===== config.mk =====
export PLATFORM = asap7
export DESIGN_NAME = uart_rx_core
export DESIGN_NICKNAME = d
export VERILOG_FILES = /design/src/rtl/uart_rx_core.sv
export SDC_FILE = /design/constraint.sdc
export NUM_CORES = 1
export LEC_CHECK = 0
export BUFFER_PORTS_ARGS = -buffer_cell BUFx2_ASAP7_75t_R
export CORE_ASPECT_RATIO = 0.8
export CORE_MARGIN = 0.5
export CORE_UTILIZATION = 30
export CORNER = TC
export DETAILED_ROUTE_END_ITERATION = 10
export HOLD_SLACK_MARGIN = 8.0
export PLACE_DENSITY_LB_ADDON = 0.2
export SLEW_MARGIN = 0
export SYNTH_ARGS = -nofsm -noshare
export SYNTH_HDL_FRONTEND = slang
export SYNTH_SLANG_ARGS = --single-unit

===== constraint.sdc =====
# times in ps, capacitances in fF
create_clock -name clk -period 290 [get_ports clk]
set_input_delay 29 -clock clk [delete_from_list [all_inputs] [get_ports clk]]
set_output_delay 29 -clock clk [all_outputs]
set_load 1 [all_outputs]

===== src/rtl/uart_rx_core.sv =====
// uart_rx_core
// Receive half of the UART. It recovers DBIT-bit, LSB-first frames from the
// asynchronous rx line. Bit timing comes from a 16x oversampling tick.
// Each completed byte is presented through a single-entry holding register
// with a valid/ready handshake.
//
// Ports:
//   clk        system clock, all logic on the rising edge
//   reset      asynchronous, active-high reset
//   s_tick     one-cycle enable pulse at 16x the baud rate
//   rx         asynchronous serial input, idle high
//   rx_data    last accepted byte, stable while rx_valid is high
//   rx_valid   holding register full
//   rx_ready   consumer takes the byte when rx_valid && rx_ready
//   frame_err  one-cycle pulse: stop bit sampled low
//   overrun    one-cycle pulse: completed byte dropped, holding register full
//
// Parameters:
//   DBIT       data bits per frame, 5..8
//   SB_TICK    oversample ticks spent in the stop bit (16 = one stop bit)

module uart_rx_core #(
  parameter int DBIT    = 8,
  parameter int SB_TICK = 16
) (
  input  logic            clk,
  input  logic            reset,
  input  logic            s_tick,
  input  logic            rx,
  output logic [DBIT-1:0] rx_data,
  output logic            rx_valid,
  input  logic            rx_ready,
  output logic            frame_err,
  output logic            overrun
);

  // The tick counter is normally 4 bits wide. It widens only when the stop
  // period is longer than one bit, so that SB_TICK-1 stays reachable.
  localparam int SW = (SB_TICK > 16) ? $clog2(SB_TICK) : 4;

  localparam logic [SW-1:0] S_MID      = SW'(7);
  localparam logic [SW-1:0] S_BIT_END  = SW'(15);
  localparam logic [SW-1:0] S_STOP_END = SW'(SB_TICK - 1);
  localparam logic [2:0]    N_LAST     = 3'(DBIT - 1);

  typedef enum logic [2:0] {
    IDLE,
    START,
    DATA,
    STOP,
    BREAK
  } state_t;

  state_t          state, state_n;
  logic [SW-1:0]   s_cnt, s_cnt_n;
  logic [2:0]      n_cnt, n_cnt_n;
  logic [DBIT-1:0] b_reg, b_reg_n;
  logic            rx_meta, rx_s;
  logic            stop_done;
  logic            stop_ok;

  // Two-flop synchronizer on the raw line. Both flops reset to the idle
  // (high) level, so a reset never looks like a start edge.
  always_ff @(posedge clk or posedge reset) begin
    if (reset) begin
      rx_meta <= 1'b1;
      rx_s    <= 1'b1;
    end else begin
      rx_meta <= rx;
      rx_s    <= rx_meta;
    end
  end

  // State, counter and shift register storage. All next values come from
  // the combinational block below.
  always_ff @(posedge clk or posedge reset) begin
    if (reset) begin
      state <= IDLE;
      s_cnt <= '0;
      n_cnt <= '0;
      b_reg <= '0;
    end else begin
      state <= state_n;
      s_cnt <= s_cnt_n;
      n_cnt <= n_cnt_n;
      b_reg <= b_reg_n;
    end
  end

  // Frame sequencing. A start bit is confirmed half a bit after the falling
  // edge, so every later sample lands near the middle of its bit. stop_done
  // marks the tick that closes the stop bit. stop_ok tells whether the line
  // was high at that tick.
  always_comb begin
    state_n   = state;
    s_cnt_n   = s_cnt;
    n_cnt_n   = n_cnt;
    b_reg_n   = b_reg;
    stop_done = 1'b0;
    stop_ok   = 1'b0;
    unique case (state)
      IDLE: begin
        if (!rx_s) begin
          state_n = START;
          s_cnt_n = '0;
        end
      end
      START: begin
        if (s_tick) begin
          if (s_cnt == S_MID) begin
            if (!rx_s) begin
              state_n = DATA;
              s_cnt_n = '0;
              n_cnt_n = '0;
            end else begin
              // Line went back high before mid start bit: treat it as noise.
              state_n = IDLE;
            end
          end else begin
            s_cnt_n = s_cnt + 1'b1;
          end
        end
      end
      DATA: begin
        if (s_tick) begin
          if (s_cnt == S_BIT_END) begin
            b_reg_n = {rx_s, b_reg[DBIT-1:1]};
            s_cnt_n = '0;
            if (n_cnt == N_LAST) begin
              state_n = STOP;
            end else begin
              n_cnt_n = n_cnt + 1'b1;
            end
          end else begin
            s_cnt_n = s_cnt + 1'b1;
          end
        end
      end
      STOP: begin
        if (s_tick) begin
          if (s_cnt == S_STOP_END) begin
            stop_done = 1'b1;
            stop_ok   = rx_s;
            state_n   = rx_s ? IDLE : BREAK;
          end else begin
            s_cnt_n = s_cnt + 1'b1;
          end
        end
      end
      BREAK: begin
        // Wait out a held-low line so that a break reports only one error.
        if (rx_s) begin
          state_n = IDLE;
        end
      end
      default: begin
        state_n = IDLE;
      end
    endcase
  end

  // Holding register and status pulses. A new byte may replace the held one
  // only when the consumer takes the old one in the same cycle. Otherwise
  // the new byte is dropped and overrun is flagged.
  always_ff @(posedge clk or posedge reset) begin
    if (reset) begin
      rx_data   <= '0;
      rx_valid  <= 1'b0;
      frame_err <= 1'b0;
      overrun   <= 1'b0;
    end else begin
      frame_err <= stop_done && !stop_ok;
      overrun   <= 1'b0;
      if (stop_done && stop_ok) begin
        if (!rx_valid || rx_ready) begin
          rx_data  <= b_reg;
          rx_valid <= 1'b1;
        end else begin
          overrun <= 1'b1;
        end
      end else if (rx_valid && rx_ready) begin
        rx_valid <= 1'b0;
      end
    end
  end

endmodule


===== asap7_excerpts/config.mk =====
# Excerpt of asap7/config.mk
# A value set with ?= is a default, which the design's own settings replace.
export DONT_USE_CELLS          = *x1p*_ASAP7* *xp*_ASAP7*
export DONT_USE_CELLS          += SDF* ICG*
export PLACE_DENSITY ?= 0.60
export MIN_ROUTING_LAYER       ?= M2
export MIN_CLK_ROUTING_LAYER   ?= M4
export MAX_ROUTING_LAYER       ?= M7

===== asap7_excerpts/tech.lef =====
# Excerpt of asap7/lef/asap7_tech_1x_201209.lef
LAYER M2
  TYPE ROUTING ;
  DIRECTION HORIZONTAL ;
  WIDTH 0.018 ;
  PITCH 0.045 0.036 ;
END M2
LAYER M3
  TYPE ROUTING ;
  DIRECTION VERTICAL ;
  PITCH 0.036 ;
  WIDTH 0.018 ;
END M3
LAYER M4
  TYPE ROUTING ;
  DIRECTION HORIZONTAL ;
  PITCH 0.048 ;
  WIDTH 0.024 ;
END M4
LAYER M5
  TYPE ROUTING ;
  DIRECTION VERTICAL ;
  PITCH 0.048 ;
  WIDTH 0.024 ;
END M5
LAYER M6
  TYPE ROUTING ;
  DIRECTION HORIZONTAL ;
  PITCH 0.064 ;
  WIDTH 0.032 ;
END M6
LAYER M7
  TYPE ROUTING ;
  DIRECTION VERTICAL ;
  PITCH 0.064 ;
  WIDTH 0.032 ;
  TYPE ROUTING ;
  DIRECTION VERTICAL ;
END M7
# Excerpt of asap7/lef/asap7sc7p5t_28_R_1x_220121a.lef
SITE asap7sc7p5t
  CLASS CORE ;
  SIZE 0.054 BY 0.270 ;
END asap7sc7p5t

===== asap7_excerpts/setRC.tcl =====
# Excerpt of asap7/setRC.tcl
# Resistance in kohm and capacitance in fF, per um of wire. Final timing uses extracted values instead.
set_layer_rc -layer M2 -resistance 4.62311E-02 -capacitance 1.84542E-01
set_layer_rc -layer M3 -resistance 3.63251E-02 -capacitance 1.53955E-01
set_layer_rc -layer M4 -resistance 2.03083E-02 -capacitance 1.89434E-01
set_layer_rc -layer M5 -resistance 1.93005E-02 -capacitance 1.71593E-01
set_layer_rc -layer M6 -resistance 1.18619E-02 -capacitance 1.76146E-01
set_layer_rc -layer M7 -resistance 1.25311E-02 -capacitance 1.47030E-01
set_wire_rc -signal -resistance 3.23151E-02 -capacitance 1.73323E-01
set_wire_rc -clock -resistance 5.13971E-02 -capacitance 1.44549E-01

===== asap7_excerpts/cells.lib =====
/* Excerpt of the cell library that the flow read, with its values unchanged. Cells: for some kinds
   of gate, the type with the most instances after synthesis of the first run. Some cells of the
   worst setup path after synthesis of the first run are included. Some of that path's arcs have
   their delay table, with only the index points near the path's slews and loads. Of an arc's
   conditions, only those that set its delay on the path are kept. The other tables are samples, cut
   to their first index points. Units and nominal conditions, the same in each file, are given once.
   Other cells, attributes and tables are omitted. */
/* asap7/lib/NLDM/asap7sc7p5t_AO_RVT_TT_nldm_211120.lib.gz */
library (asap7sc7p5t_AO_RVT_TT_nldm_211120) {
  delay_model : table_lookup;
  capacitive_load_unit (1,ff);
  leakage_power_unit : "1pW";
  time_unit : "1ps";
  voltage_unit : "1V";
  nom_temperature : 25;
  nom_voltage : 0.7;
  operating_conditions (PVT_0P7V_25C) {
    process : 1;
    temperature : 25;
    voltage : 0.7;
  }
  lu_table_template (delay_template_7x7_x1) {
    variable_1 : input_net_transition;
    variable_2 : total_output_net_capacitance;
  }
  cell (AOI21x1_ASAP7_75t_R) {
    area : 0.11664;
    leakage_power () {
      value : 126.959;
    }
    pin (Y) {
      direction : output;
      function : "(!A1 * !B) + (!A2 * !B)";
      max_capacitance : 23.04;
      timing () {
        related_pin : "B";
        timing_sense : negative_unate;
        timing_type : combinational;
        when : "(A1 * !A2)";
        cell_rise (delay_template_7x7_x1) {
          index_1 ("5, 10");
          index_2 ("0.36, 0.72, 1.44");
          values ( \
            "8.80199, 10.2761, 13.1697", \
            "10.3047, 11.7541, 14.7002" \
          );
        }
      }
    }
    pin (A1) {
      direction : input;
      capacitance : 1.11252;
    }
    pin (A2) {
      direction : input;
      capacitance : 0.963289;
    }
    pin (B) {
      direction : input;
      capacitance : 1.13437;
    }
  }
}
/* asap7/lib/NLDM/asap7sc7p5t_INVBUF_RVT_TT_nldm_220122.lib.gz */
library (asap7sc7p5t_INVBUF_RVT_TT_nldm_211120) {
  lu_table_template (delay_template_7x7_x1) {
    variable_1 : input_net_transition;
    variable_2 : total_output_net_capacitance;
  }
  cell (BUFx6f_ASAP7_75t_R) {
    area : 0.1458;
    pin (Y) {
      direction : output;
      function : "A";
      max_capacitance : 184.32;
      timing () {
        related_pin : "A";
        timing_sense : positive_unate;
        timing_type : combinational;
        cell_fall (delay_template_7x7_x1) {
          index_1 ("10, 20");
          index_2 ("2.88, 5.76, 11.52");
          values ( \
            "17.6858, 19.9362, 23.7036", \
            "21.2604, 23.4789, 27.2467" \
          );
        }
      }
    }
    pin (A) {
      direction : input;
      capacitance : 1.20287;
    }
  }
  cell (INVx1_ASAP7_75t_R) {
    area : 0.04374;
    leakage_power () {
      value : 51.1588;
    }
    pin (Y) {
      direction : output;
      function : "!A";
      max_capacitance : 46.08;
    }
    pin (A) {
      direction : input;
      capacitance : 0.619928;
    }
  }
}
/* asap7/lib/NLDM/asap7sc7p5t_OA_RVT_TT_nldm_211120.lib.gz */
library (asap7sc7p5t_OA_RVT_TT_nldm_211120) {
  cell (OA21x2_ASAP7_75t_R) {
    area : 0.10206;
    leakage_power () {
      value : 177.822;
    }
    pin (Y) {
      direction : output;
      function : "(A1 * B) + (A2 * B)";
      max_capacitance : 92.16;
    }
    pin (A1) {
      direction : input;
      capacitance : 0.554684;
    }
    pin (A2) {
      direction : input;
      capacitance : 0.584891;
    }
    pin (B) {
      direction : input;
      capacitance : 0.572654;
    }
  }
}
/* asap7/lib/NLDM/asap7sc7p5t_SEQ_RVT_TT_nldm_220123.lib */
library (asap7sc7p5t_SEQ_RVT_TT_nldm_220123) {
  lu_table_template (delay_template_7x7) {
    variable_1 : input_net_transition;
    variable_2 : total_output_net_capacitance;
  }
  power_lut_template (passive_power_template_7x1) {
    variable_1 : input_transition_time;
  }
  cell (DFFASRHQNx1_ASAP7_75t_R) {
    area : 0.37908;
    leakage_power () {
      value : 288.555;
    }
    pin (QN) {
      direction : output;
      function : "IQN";
      max_capacitance : 46.08;
      timing () {
        related_pin : "CLK";
        timing_sense : non_unate;
        timing_type : rising_edge;
        cell_fall (delay_template_7x7) {
          index_1 ("5, 10");
          index_2 ("2.88, 5.76");
          values ( \
            "67.2161, 80.6453", \
            "68.9454, 82.3745" \
          );
        }
      }
    }
    pin (CLK) {
      direction : input;
      capacitance : 0.462899;
      internal_power () {
        when : "(!D * !RESETN * !SETN * !QN)";
        rise_power (passive_power_template_7x1) {
          index_1 ("5, 10, 20");
          values ( \
            "0.267014, 0.264108, 0.259228" \
          );
        }
      }
    }
    pin (D) {
      direction : input;
      capacitance : 0.561679;
    }
    pin (RESETN) {
      direction : input;
      capacitance : 0.73979;
    }
    pin (SETN) {
      direction : input;
      capacitance : 1.07945;
    }
    ff (IQN,IQNN) {
      clear : "!SETN";
      clocked_on : "CLK";
      next_state : "!D";
      preset : "!RESETN";
    }
  }
}
/* asap7/lib/NLDM/asap7sc7p5t_SIMPLE_RVT_TT_nldm_211120.lib.gz */
library (asap7sc7p5t_SIMPLE_RVT_TT_nldm_211120) {
  lu_table_template (delay_template_7x7_x1) {
    variable_1 : input_net_transition;
    variable_2 : total_output_net_capacitance;
  }
  cell (AND2x2_ASAP7_75t_R) {
    area : 0.08748;
    pin (Y) {
      direction : output;
      function : "(A * B)";
      max_capacitance : 92.16;
      timing () {
        related_pin : "B";
        timing_sense : positive_unate;
        timing_type : combinational;
        cell_fall (delay_template_7x7_x1) {
          index_1 ("10, 20, 40");
          index_2 ("1.44, 2.88");
          values ( \
            "20.6979, 23.8095", \
            "24.3725, 27.4639", \
            "30.8326, 34.0313" \
          );
        }
      }
    }
    pin (A) {
      direction : input;
      capacitance : 0.483326;
    }
    pin (B) {
      direction : input;
      capacitance : 0.526322;
    }
  }
  cell (AND3x1_ASAP7_75t_R) {
    area : 0.08748;
    leakage_power () {
      value : 100.76;
    }
    pin (Y) {
      direction : output;
      function : "(A * B * C)";
      max_capacitance : 46.08;
    }
    pin (A) {
      direction : input;
      capacitance : 0.589755;
    }
    pin (B) {
      direction : input;
      capacitance : 0.553015;
    }
    pin (C) {
      direction : input;
      capacitance : 0.55229;
    }
  }
  cell (OR3x1_ASAP7_75t_R) {
    area : 0.08748;
    pin (Y) {
      direction : output;
      function : "(A) + (B) + (C)";
      max_capacitance : 46.08;
      timing () {
        related_pin : "B";
        timing_sense : positive_unate;
        timing_type : combinational;
        cell_fall (delay_template_7x7_x1) {
          index_1 ("20, 40, 80, 160");
          index_2 ("0.72, 1.44");
          values ( \
            "30.9661, 34.5532", \
            "35.4464, 39.0772", \
            "42.1911, 46.0072", \
            "52.2049, 56.285" \
          );
        }
      }
    }
    pin (A) {
      direction : input;
      capacitance : 0.591509;
    }
    pin (B) {
      direction : input;
      capacitance : 0.553062;
    }
    pin (C) {
      direction : input;
      capacitance : 0.553348;
    }
  }
  cell (OR3x2_ASAP7_75t_R) {
    area : 0.10206;
    pin (Y) {
      direction : output;
      function : "(A) + (B) + (C)";
      max_capacitance : 92.16;
      timing () {
        related_pin : "C";
        timing_sense : positive_unate;
        timing_type : combinational;
        cell_fall (delay_template_7x7_x1) {
          index_1 ("10, 20, 40");
          index_2 ("2.88, 5.76");
          values ( \
            "40.3225, 46.9183", \
            "42.3487, 48.9779", \
            "46.2295, 52.843" \
          );
        }
      }
    }
    pin (A) {
      direction : input;
      capacitance : 0.59146;
    }
    pin (B) {
      direction : input;
      capacitance : 0.551112;
    }
    pin (C) {
      direction : input;
      capacitance : 0.58047;
    }
  }
  cell (OR4x1_ASAP7_75t_R) {
    area : 0.10206;
    pin (Y) {
      direction : output;
      function : "(A) + (B) + (C) + (D)";
      max_capacitance : 46.08;
      timing () {
        related_pin : "C";
        timing_sense : positive_unate;
        timing_type : combinational;
        cell_fall (delay_template_7x7_x1) {
          index_1 ("20, 40, 80");
          index_2 ("0.72, 1.44, 2.88");
          values ( \
            "39.0437, 43.1296, 49.7185", \
            "42.902, 46.9748, 53.553", \
            "48.9047, 53.1594, 59.9944" \
          );
        }
      }
    }
    pin (A) {
      direction : input;
      capacitance : 0.596175;
    }
    pin (B) {
      direction : input;
      capacitance : 0.551855;
    }
    pin (C) {
      direction : input;
      capacitance : 0.547777;
    }
    pin (D) {
      direction : input;
      capacitance : 0.567232;
    }
  }
}

### Word level (Yosys, flattened, before mapping)

Cells that the tools add are included.
W data, S select, Z words.

* multipliers: 0
* bitwise operators: 0
* mux-type cells: 38
* add/subtract/negate cells: 2
* order comparisons: 0
* shift operators: 0
* divide/modulo/power cells: 0
* reduce and logical (&&, ||, !) cells: 16
* eq/ne operators: 20

Operator list (number)
* $mux W3: 16
* $mux W4: 7
* $ne A2 B2 Y1 const B: 12
* $pmux W4 S4: 1
* $pmux W3 S5: 1
* $mux W1: 11
* $reduce_and A9 Y1: 1
* $reduce_and A7 Y1: 1
* $eq A3 B2 Y1 const B: 2
* $eq A3 B3 Y1 const B: 2
* $pmux W3 S2: 1
* $reduce_and A5 Y1: 1
* $add A4 B1 Y4 const B: 1
* $eq A4 B3 Y1 const B: 1
* $eq A4 B4 Y1 const B: 1
* $reduce_and A2 Y1: 2
* $reduce_bool A2 Y1: 2
* $reduce_bool A4 Y1: 1
* $add A3 B1 Y3 const B: 1
* $eq A3 B1 Y1 const B: 1
* $logic_and A1 B1 Y1: 3
* $logic_not A3 Y1: 1
* $reduce_and A3 Y1: 1
* $logic_not A1 Y1: 2
* 3 further kinds: 3

* input port bits: 5
* logic and storage cells: 86
* RAM bits: 0
* latch bits: 0
* bits in registers: 31
* memory bits (read-only): 0
* memories kept: 0

### Longest topological paths before layout

Gate-level depths: netlist of the first run.

* depth in word-level cells: 7
* mapped depth: 6

### Least setup slack after synthesis of the first run

No wires, ideal clock.

* path kind: register to register
* start: register s_cnt[0]
* end: register rx_data[0]
* setup slack: 14.9 ps
* stages on the path, launching flop included: 7
* data required time: 262.0 ps
* setup time: 28.0 ps
* clock period less this slack: 275.1 ps
* data arrival time: 247.1 ps
* path buffers: 1
* cell sequence: DFFASRHQNx1 > OR3x1 > OR3x2 > OR4x1 > BUFx6f > AND2x2 > AOI21x1

* longest elaborated chain between the ends: 6
* elaborated cells on any way between the ends: 9
* classes of those cells: eq/ne (1); mux (6); reduce/logical (2)

RTL lines
* start, declared: line 55 `logic [SW-1:0] s_cnt, s_cnt_n;`
* start signal, assigned: line 84 `s_cnt <= s_cnt_n;`
* $eq A4 B4 Y1 (*): line 141 `if (s_cnt == S_STOP_END) begin`
* $mux W1: line 141
* $mux W1: line 140 `if (s_tick) begin`
* $mux W1: line 101 `unique case (state)`
* $logic_and A1 B1 Y1 (*): line 174 `if (stop_done && stop_ok) begin`
* $reduce_and A2 Y1 (no line) (*)
* end signal, assigned: line 176 `rx_data <= b_reg;`
* end, declared: line 30 `output logic [DBIT-1:0] rx_data,`

Mark *: on every way between the ends. The rest lies on a longest branch, timed or not.
A chain may end at the register's enable or synchronous reset.

### Final worst setup path of the first run

* start: register state[0]
* end: register s_cnt[1]

* longest elaborated chain between the ends: 3
* elaborated cells on any way between the ends: 11
* classes of those cells: eq/ne (7); mux (1); reduce/logical (3)

RTL lines
* start, declared: line 54 `state_t state, state_n;`
* start signal, assigned: line 83 `state <= state_n;`
* $eq A3 B2 Y1 (tied with other cells): line 101
* $reduce_bool A4 Y1 (no line) / $ne A2 B2 Y1 (equally long branches)
* $reduce_and A5 Y1 (no line)

Several ways; a longest one is shown, not always the timed one.

### Use of the excerpt's cells after synthesis of the first run

Instances and area
* DFFASRHQNx1: number 31, total area 11.751 um^2
* INVx1: number 27, total area 1.181 um^2
* AOI21x1: number 16, total area 1.866 um^2
* AND3x1: number 15, total area 1.312 um^2
* AND2x2: number 10, total area 0.875 um^2
* OA21x2: number 8, total area 0.816 um^2
* OR3x1: number 7, total area 0.612 um^2
* BUFx6f: number 1, total area 0.146 um^2
* OR3x2: number 1, total area 0.102 um^2
* OR4x1: number 1, total area 0.102 um^2
* types not in the excerpt (19): number 42, total area 4.316 um^2
* all cells: number 159, total area 23.080 um^2

### Worst setup path after synthesis of the first run, arc by arc

No wires, ideal clock.

* path kind: register to register
* launch clock arrival: 0.0 ps

Arcs
* DFFASRHQNx1: pins CLK to QN, transitions rise to fall, input slew 0.0 ps, load capacitance 4.01 fF, arc delay 70.8 ps
* OR3x1: pins B to Y, transitions fall to fall, input slew 45.4 ps, load capacitance 1.12 fF, arc delay 38.4 ps
* OR3x2: pins C to Y, transitions fall to fall, input slew 15.4 ps, load capacitance 3.33 fF, arc delay 42.5 ps
* OR4x1: pins C to Y, transitions fall to fall, input slew 21.3 ps, load capacitance 1.20 fF, arc delay 42.0 ps
* BUFx6f: pins A to Y, transitions fall to fall, input slew 17.5 ps, load capacitance 5.26 fF, arc delay 22.2 ps
* AND2x2: pins B to Y, transitions fall to fall, input slew 10.8 ps, load capacitance 1.13 fF, arc delay 20.3 ps
* AOI21x1: pins B to Y, transitions fall to rise, input slew 9.3 ps, load capacitance 0.56 fF, arc delay 10.9 ps

* data arrival time: 247.1 ps
* data required time: 262.0 ps
* setup slack: 14.9 ps

==> impl_metrics.ini, run 1 <==
[run_status]
status = finished clean

[yosys]
synthSimpleGateAreaFrac_pct = 21.4
ys.flop_type = DFFASRHQNx1
synth.avg_cell_area_um2 = 0.145
synthAdderAreaFrac_pct = 0
syn_inst = 159
synth-compound-area-share_pct = 19.3
synth_comb_area_leader = simple AND/OR/NAND/NOR gates
synth_top_cell_by_area = DFFASRHQNx1
synth_seq_area_share_pct = 50.9
synth.area.top_cells = DFFASRHQNx1, AOI21x1, AND3x1, INVx1, AND2x2
yosysWarnings = 1
synth_cell_types = 29
async_reset_ff_share_pct = 100
ys_seq_elements = 31
synth_area_um2 = 23.1
synth_top_area_share_pct = 50.9
synth_xor_area_share_pct = 0.695

[timing]
hold_ws_ps = 10.3
post-route-min-period_ps = 267
finalClockSkew_ps = 4.50
fmax_mhz = 3740
hold_viol = 0
setup_violations = 0
finalMaxSlewViolations = 0
setup-tns-final_ps = 0
period_share_pct = 92.2
slew_headroom_pct = 48.7
rsz0062_at_grt = false
worst_slew_pin_slew_ps = 164

[route]
avgRoutedWirePerCell_um = 1.39
drt-m2-wl_um = 184
first_pass_iters = 2
totalWireLength_um = 389
ant_nets = 0
m4_length_um = 27
routed_via_density = 5.59
drt-initial-drc-count = 19
wl_m3_um = 166
vias = 1560
drc_errors = 0

[power]
vdd.ir_drop.worst_v = 0.00250
leakagePower_uw = 0.0215
power_density_nw_per_um2 = 11300
p_total_uw = 325

[cells_and_area]
final_area_um2 = 28.8
final_nets = 228
regArea_um2 = 11.8
antenna_cells = 0
drive_above_1_share_pct = 28.7
multi_input_area_um2 = 9.56
syn2layout_area_growth_pct = 24.9
fin_util_pct = 39.2
nFillCells = 397

[hold_path]
worstHoldPathType = primary input to asynchronous set/reset pin

[global_routing]
grt_pass1_wl_um = 656
grt_usage_pct = 5.60
grt_overflow = 0
grt_pass1_vias = 1446
grt_max_degree = 19

[die]
die_x_um = 10.8
ios = 16
rows = 28
die-area_um2 = 95.6
core_um2 = 73.5
die_height_um = 8.85
start_util_pct = 31.4

[clock_tree]
cts_sinks = 31
ctsLongestPathBuffers = 2
ctsRootBufferMaster = BUFx2
clkTransAtPathRegs_ps = 29
clk_latency_ps = 50
cts-htree-levels = 2
cts_resized = 0
cts_made_buffers = 5
postCtsSetupBuffers = 0
cts_tree = done
ctsHoldBuffers = 5

[worst_setup_path]
crit_path_end_kind = flop
critPathArrivalTime_ps = 300
crit_path_start = state[0]
crit_path_start_kind = flop
crit_type = flop to flop
cp.required_ps = 322
r2r-start = state[0]
cp_max_fo = 7
rr_worst_depth = 5

[placement]
dpl.hpwl_um = 294
io_buffers = 15
place_congestion = 0.514
place_area_um2 = 27.7

[flow_run]
cap_violations = 0
-- final timing paths --
check                             end  slack [ps]
hold / removal             rx_data[7]          10
hold reg to reg                  rx_s          46
setup / recovery             s_cnt[1]          23
min in group clk              overrun          14
max in group asynchronous    rx_valid         192
setup reg to reg             s_cnt[1]          23
-- worst max-delay path, cell delays in order, from the launching register on --
cell	delay, ps
DFFASRHQNx1	88
OR5x1	52
OA211x2	40
OA21x2	25
OAI21x1	12
AO221x1	31
-- placed cells by master, fill, tap and decap left out --
cell type	instances
OA22x2	1
OAI22x1	1
OA21x2	8
BUFx10	1
NAND2x1	4
AND2x2	10
NAND2x2	1
OAI21x1	2
INVx1	27
AND5x1	1
TIEHIx1	31
OR3x1	7
AO221x1	1
BUFx3	13
AOI21x1	16
OR4x1	1
AND4x1	5
BUFx8	1
OA211x2	1
AO32x1	1
AND3x1	15
OR5x1	1
BUFx2	25
NOR3x1	2
OR3x2	1
XNOR2x2	1
AO21x1	10
NOR2x1	3
AND4x2	1
DFFASRHQNx1	31
-- stage by stage --
stage | setup slack [ps] | cells
finish | 22.6 | 279
floorplan | 14.9 | 189
global route | 15.3 | 279
detailed placement | 20.7 | 267
CTS | 22.2 | 279
global placement | 22.8 | 267
-- cell type report --
type	instances	share of cell area (%)
sequential	31	40.8
inverter	27	4.10
tie	31	4.70
tap	56	5.67
multi-input combinational	94	33.2
clock buffer	7	2.58
timing repair buffer	33	9.00
-- per-layer routing --
metal  track usage (%)  vias to the layer above  share of wire [%]
M6                   0                        0                  0
M1                   -                      631                  -
M7                   0                        -                  0
M5                1.97                        0                2.3
M3                9.39                       58                 43
M4                1.93                       12                6.9
M2                14.5                      859                 47
-- cell usage after synthesis (all sizes together), types with 2 or more instances --
library cell  instances
OR3                   8
NOR2                  3
OA21                  8
OAI21                 2
AOI21                16
AND3                 15
NOR3                  2
DFFASRHQN            31
INV                  27
AND2                 10
AND4                  6
BUF                   6
NAND2                 5
AO21                 10
-- power breakdown --
group | switching, uW | internal, uW | total, uW
clock | 41.1 | 43.4 | 84.5
combinational | 63.0 | 55.9 | 119
sequential | 9.47 | 112 | 121
-- cell families (layout without fill, tap and decap cells) --
kind of cell              count (synthesis)  after routing
other                                     1             31
and+or+nand+nor                          52             52
xor gates and xnor gates                  1              1
buffers and inverters                    33             67
AOI/OAI and AO/OA                        41             41
DFF                                      31             31
Power figures use the tool's default switching activity.
==> run 2: changes to the inputs <==
- PLACE_DENSITY_LB_ADDON: 0.2 -> not set
==> run 2 against run 1 <==
Against the previous run: first-iteration DRC count grew 95%; setup slack lost 13 ps; power grew 0.58%; global-route usage shrank 0.096 points; fmax shrank 4.5%; sequential share of layout area grew 0.27 points; clock skew shrank 0.27 ps; critical path depth is the same; cell area shrank 0.66%; via count grew 1.9%; flip-flop and latch count is the same; final cell count shrank 0.72%.
==> impl_metrics.ini, run 2 (same netlist as run 1, synthesis figures left out) <==
[run_status]
status = finished clean

[global_routing]
grt_pass1_wl_um = 665
grt_overflow = 0
grt_usage_pct = 5.50
grt_max_degree = 20
grt_pass1_vias = 1409

[power]
switching_power_uw = 115
vdd.ir_drop.worst_v = 0.00300
intPower_uw = 212
power_density_nw_per_um2 = 11400
p_comb_share_pct = 36.3
clkPwrFrac_pct = 26.2
p_seq_share_pct = 37.6
switching_share_pct = 35.1
leakagePower_uw = 0.0212

[cells_and_area]
drive_above_1_share_pct = 28.1
fin_util_pct = 39.0
regArea_um2 = 11.8
syn2layout_area_growth_pct = 24.1
antenna_cells = 0
multi_input_area_um2 = 9.56
final_cell_mix = DFFASRHQNx1, TIEHIx1, INVx1, BUFx2, AOI21x1
nFillCells = 361
final_nets = 226

[die]
rows = 28
ios = 16
start_util_pct = 31.4
die-area_um2 = 95.6
die_x_um = 10.8
core_um2 = 73.5
die_height_um = 8.85

[route]
drc_errors = 0
routed_via_density = 5.74
vias = 1590
wl_m3_um = 163
avgRoutedWirePerCell_um = 1.39
ant_nets = 0
m4_length_um = 33
first_pass_iters = 4
drt-m2-wl_um = 183
totalWireLength_um = 385
drt-initial-drc-count = 37

[timing]
finalClockSkew_ps = 4.23
rsz0062_at_grt = false
post-route-min-period_ps = 280
hold_viol = 0
worst_slew_pin_slew_ps = 119
period_share_pct = 96.5
fmax_mhz = 3570
setup-tns-final_ps = 0
slew_headroom_pct = 62.7
setup_violations = 0
finalMaxSlewViolations = 0

[clock_tree]
postCtsSetupBuffers = 0
clk_latency_ps = 50
clkTransAtPathRegs_ps = 30
cts_sinks = 31
ctsLongestPathBuffers = 2
cts_resized = 0
ctsRootBufferMaster = BUFx2
cts_made_buffers = 5
cts-htree-levels = 2
cts_tree = done

[worst_setup_path]
critPathArrivalTime_ps = 312
crit_path_start_kind = flop
cp.required_ps = 322
cp_max_fo = 9
crit_path_end_kind = flop
crit_type = flop to flop

[placement]
dpl.hpwl_um = 293
place_congestion = 0.510
io_buffers = 15

[flow_run]
cap_violations = 0

[hold_path]
worstHoldPathType = primary input to flop
[run 2: cell types whose count changed in the layout (fill, tap and decap cells not counted)]
cell / delta
BUFx2: +1
BUFx3: -3
[run 2: worst max-delay path: stages (launching register included)]
cell,delay (ps)
DFFASRHQNx1,77
OR3x1,39
OR3x2,38
OR4x1,61
AND2x2,34
AOI21x1,12
[run 2: per-stage QoR]
step	area, um^2	cells	total power [uW]	hold WS (ps)	worst slack, ps
after floorplan	24.4	189	220	18.6	14.9
after global placement	27.5	264	242	34.5	11.1
after detailed placement	27.5	264	243	34.7	8.79
after CTS	28.6	276	328	8.83	9.74
after global routing	28.6	277	338	11.1	2.60
final	28.6	277	326	13.1	10.1
[run 2: power groups by stage]
| stage | combinational (uW) | clock, uW | sequential, uW |
|---|---|---|---|
| 5_1_grt | 125 | 90.2 | 124 |
| 3_3_place_gp | 116 | 0 | 126 |
| 6_report | 118 | 85.4 | 123 |
| 4_1_cts | 118 | 87.1 | 123 |
| 3_5_place_dp | 117 | 0 | 126 |
| 2_1_floorplan | 94.8 | 0 | 125 |
[run 2: path summary, 6_finish.rpt]
path,startpoint,to,slack [ps],depth (start not counted)
hold reg to reg,rx_meta,rx_s,46,1
min in group asynchronous,reset,frame_err,16,3
max in group asynchronous,reset,b_reg[4],183,4
setup / recovery,s_cnt[2],rx_data[2],10,5
hold / removal,rx_ready,overrun,13,4
setup reg to reg,s_cnt[2],rx_data[2],10,5
[run 2: metal layers]
metal / track usage, % / vias up / part of all wire [%]
M1: - / 627 / -
M2: 15.0 / 892 / 48
M3: 8.86 / 63 / 42
M4: 2.19 / 8 / 8.6
M5: 1.26 / 0 / 1.3
M6: 0 / 0 / 0
M7: 0 / - / 0
[run 2: layout make-up]
| cell class | count | share of cell area, % |
|---|---|---|
| multi-input combinational | 94 | 33.4 |
| tie | 31 | 4.74 |
| inverter | 27 | 4.12 |
| tap | 56 | 5.70 |
| clock buffer | 7 | 2.60 |
| sequential | 31 | 41.0 |
| timing repair buffer | 31 | 8.40 |
[run 2: repair_timing]
item	in CTS	in global routing
hold buffers	5	1
hold endpoints to repair	13	1
endpoints found under the setup margin	0	0
==> run 3: changes to the inputs <==
- ABC_AREA: not set -> 1
==> run 3 against run 2 <==
Against the previous run: area after synthesis is 21% higher; global-route usage is 0.21 points lower; register-to-register slack improved by 12 ps; final cell count rose by 14%; critical path type unchanged; critical endpoint is now rx_data[1]; largest cell class is now multi-input combinational cells; largest power group is now combinational cells.
==> impl_metrics.ini, run 3 <==
[run_status]
status = finished clean

[die]
start_util_pct = 31.1
rows = 31
die_height_um = 9.63
ios = 16
die_x_um = 11.8
core_um2 = 89.9
die-area_um2 = 114

[timing]
fmax_mhz = 3730
hold_viol = 0
fin_ws_ps = 21.8
setup_violations = 0
worst_slew_pin_slew_ps = 162
period_share_pct = 92.5
setup-tns-final_ps = 0
slew_headroom_pct = 49.2
finalClockSkew_ps = 4.00
finalMaxSlewViolations = 0
rsz0062_at_grt = false
post-route-min-period_ps = 268

[power]
clkPwrFrac_pct = 16.8
switching_share_pct = 46.8
p_total_uw = 572
p_seq_share_pct = 29.7
intPower_uw = 304
p_comb_share_pct = 53.5
power_density_nw_per_um2 = 17200
vdd.ir_drop.worst_v = 0.00408
leakagePower_uw = 0.0228
switching_power_uw = 268

[worst_setup_path]
rr_worst_depth = 7
crit_path_start_kind = flop
slowest_delay_ps = 82
crit_type = flop to flop
critPathArrivalTime_ps = 305
rr_endpoint = rx_data[1]
r2r-start = s_cnt[0]
cp.required_ps = 326
crit_path_start = s_cnt[0]
crit_path_end_kind = flop
crit_end = rx_data[1]
r2r_setup_slack_ps = 22
cpMaxStageDelayCell = DFFASRHQNx1
crit_chain = NOR3x2, NAND2x2, NOR2x2, NAND2x2, BUFx3, OAI21x1, OAI21x1
cp_max_fo = 10

[cells_and_area]
syn2layout_area_growth_pct = 19.1
final_area_um2 = 33.3
final_nets = 257
final_cell_mix = OAI21x1, INVx1, DFFASRHQNx1, TIEHIx1, NAND2x1
drive_above_1_share_pct = 24.1
layout_commonest_cell = OAI21x1
antenna_cells = 0
fin_util_pct = 37.0
nFillCells = 464

[yosys]
ys.flop_type = DFFASRHQNx1
yosysWarnings = 1
syn_inst = 193
ys_top_cells_by_count = OAI21x1, INVx1, DFFASRHQNx1
synth_area_um2 = 27.9
async_reset_ff_share_pct = 100
synth_top_area_share_pct = 42.1
ys_seq_elements = 31
synth_seq_area_share_pct = 42.1
synth.avg_cell_area_um2 = 0.145
synth_top_cell_by_area = DFFASRHQNx1
synth.area.top_cells = DFFASRHQNx1, OAI21x1, NAND2x1, INVx1, NOR2x1
synth_most_common_cell = OAI21x1
synth_cell_types = 27

[clock_tree]
cts-htree-levels = 2
clkTransAtPathRegs_ps = 21
ctsRootBufferMaster = BUFx4
cts_resized = 0
ctsHoldBuffers = 3
cts_sinks = 31
ctsLongestPathBuffers = 2
cts_made_buffers = 5
clk_latency_ps = 55
cts_tree = done
postCtsSetupBuffers = 0

[route]
drt-initial-drc-count = 9
drc_errors = 0
ant_nets = 0
avgRoutedWirePerCell_um = 1.37
vias = 1761
routed_via_density = 5.59
totalWireLength_um = 432
first_pass_iters = 2

[global_routing]
grt_use_m4_pct = 1.29
grt_pass1_vias = 1693
grt.busiest_layer = M2
grt_overflow = 0
grt_usage_pct = 5.29
grt_use_m3_pct = 9.44
grt_pass1_wl_um = 763
use_m2_pct = 13.5
grt_max_degree = 19

[placement]
place_congestion = 0.547
io_buffers = 15
place_area_um2 = 32.2
place_ws_ps = 20.9
dpl.hpwl_um = 344

[flow_run]
cap_violations = 0

[hold_path]
worstHoldPathType = primary input to asynchronous set/reset pin
run 3: cell types whose count changed in the layout (fill, tap and decap cells not counted), sizes merged, moves of 8 or more:
cell   before  now
AND3       15    1
AOI21      16    7
INV        27   35
NAND2       5   25
NOR2        3   21
OAI21       2   34
run 3: power by group through the flow:
stage | logic (uW) | clock network, uW | registers [uW]
floorplan | 274 | 0 | 171
global placement | 304 | 0 | 173
detailed placement | 307 | 0 | 173
CTS | 308 | 97.8 | 170
global route | 324 | 103 | 172
finish | 306 | 96.3 | 170
run 3: critical path, delay by kind of cell (launching register included):
family	cells	cell delay, ps
flops	1	82
buf+inv	1	34
compound gates	2	26
simple gates	4	104
run 3: worst min path at each step:
stage | cells after the start | start | slack [ps] | end
2_1_floorplan | 0 | rx | 19 | rx_meta
3_3_place_gp | 1 | rx | 34 | rx_meta
3_5_place_dp | 1 | rx | 34 | rx_meta
4_1_cts | 2 | reset | 10 | frame_err
5_1_grt | 2 | reset | 10 | rx_valid
6_report | 2 | reset | 8 | overrun
run 3: final cells by class:
type                    instances  area, um^2  area share [%]
clock buffers                   7       0.787            2.37
clock inverters                 1      0.0875           0.263
inverters                      34        1.53            4.60
multi-input cells             123        13.9            41.9
flip-flops and latches         31        11.8            35.3
well taps                      62        1.81            5.43
tie cells                      31        1.36            4.08
repair buffers                 26        2.01            6.05
run 3: logic make-up (layout without fill, tap and decap cells):
| kind of cell | Yosys count | after routing | share of synthesized area, % |
|---|---|---|---|
| buffers and inverters | 38 | 68 | 7.88 |
| AND/OR/NAND/NOR | 64 | 64 | 26.1 |
| other | 1 | 31 | 0.157 |
| XOR/XNOR | 2 | 2 | 1.15 |
| flip-flops | 31 | 31 | 42.1 |
| AO/OA/AOI/OAI | 57 | 57 | 22.7 |
run 3: metal layers:
metal | vias up | part of all wire (%) | routed length, um
M5 | 0 | 3.0 | 13
M7 | - | 0 | 0
M3 | 44 | 45 | 196
M4 | 14 | 4.4 | 19
M1 | 696 | - | -
M6 | 0 | 0 | 0
M2 | 1007 | 47 | 202
run 3: metrics by stage:
stage | hold slack, ps | cells
floorplan | 18.6 | 223
global placement | 34.5 | 304
global route | 10.3 | 315
detailed placement | 34.5 | 304
CTS | 9.82 | 315
finish | 7.93 | 315
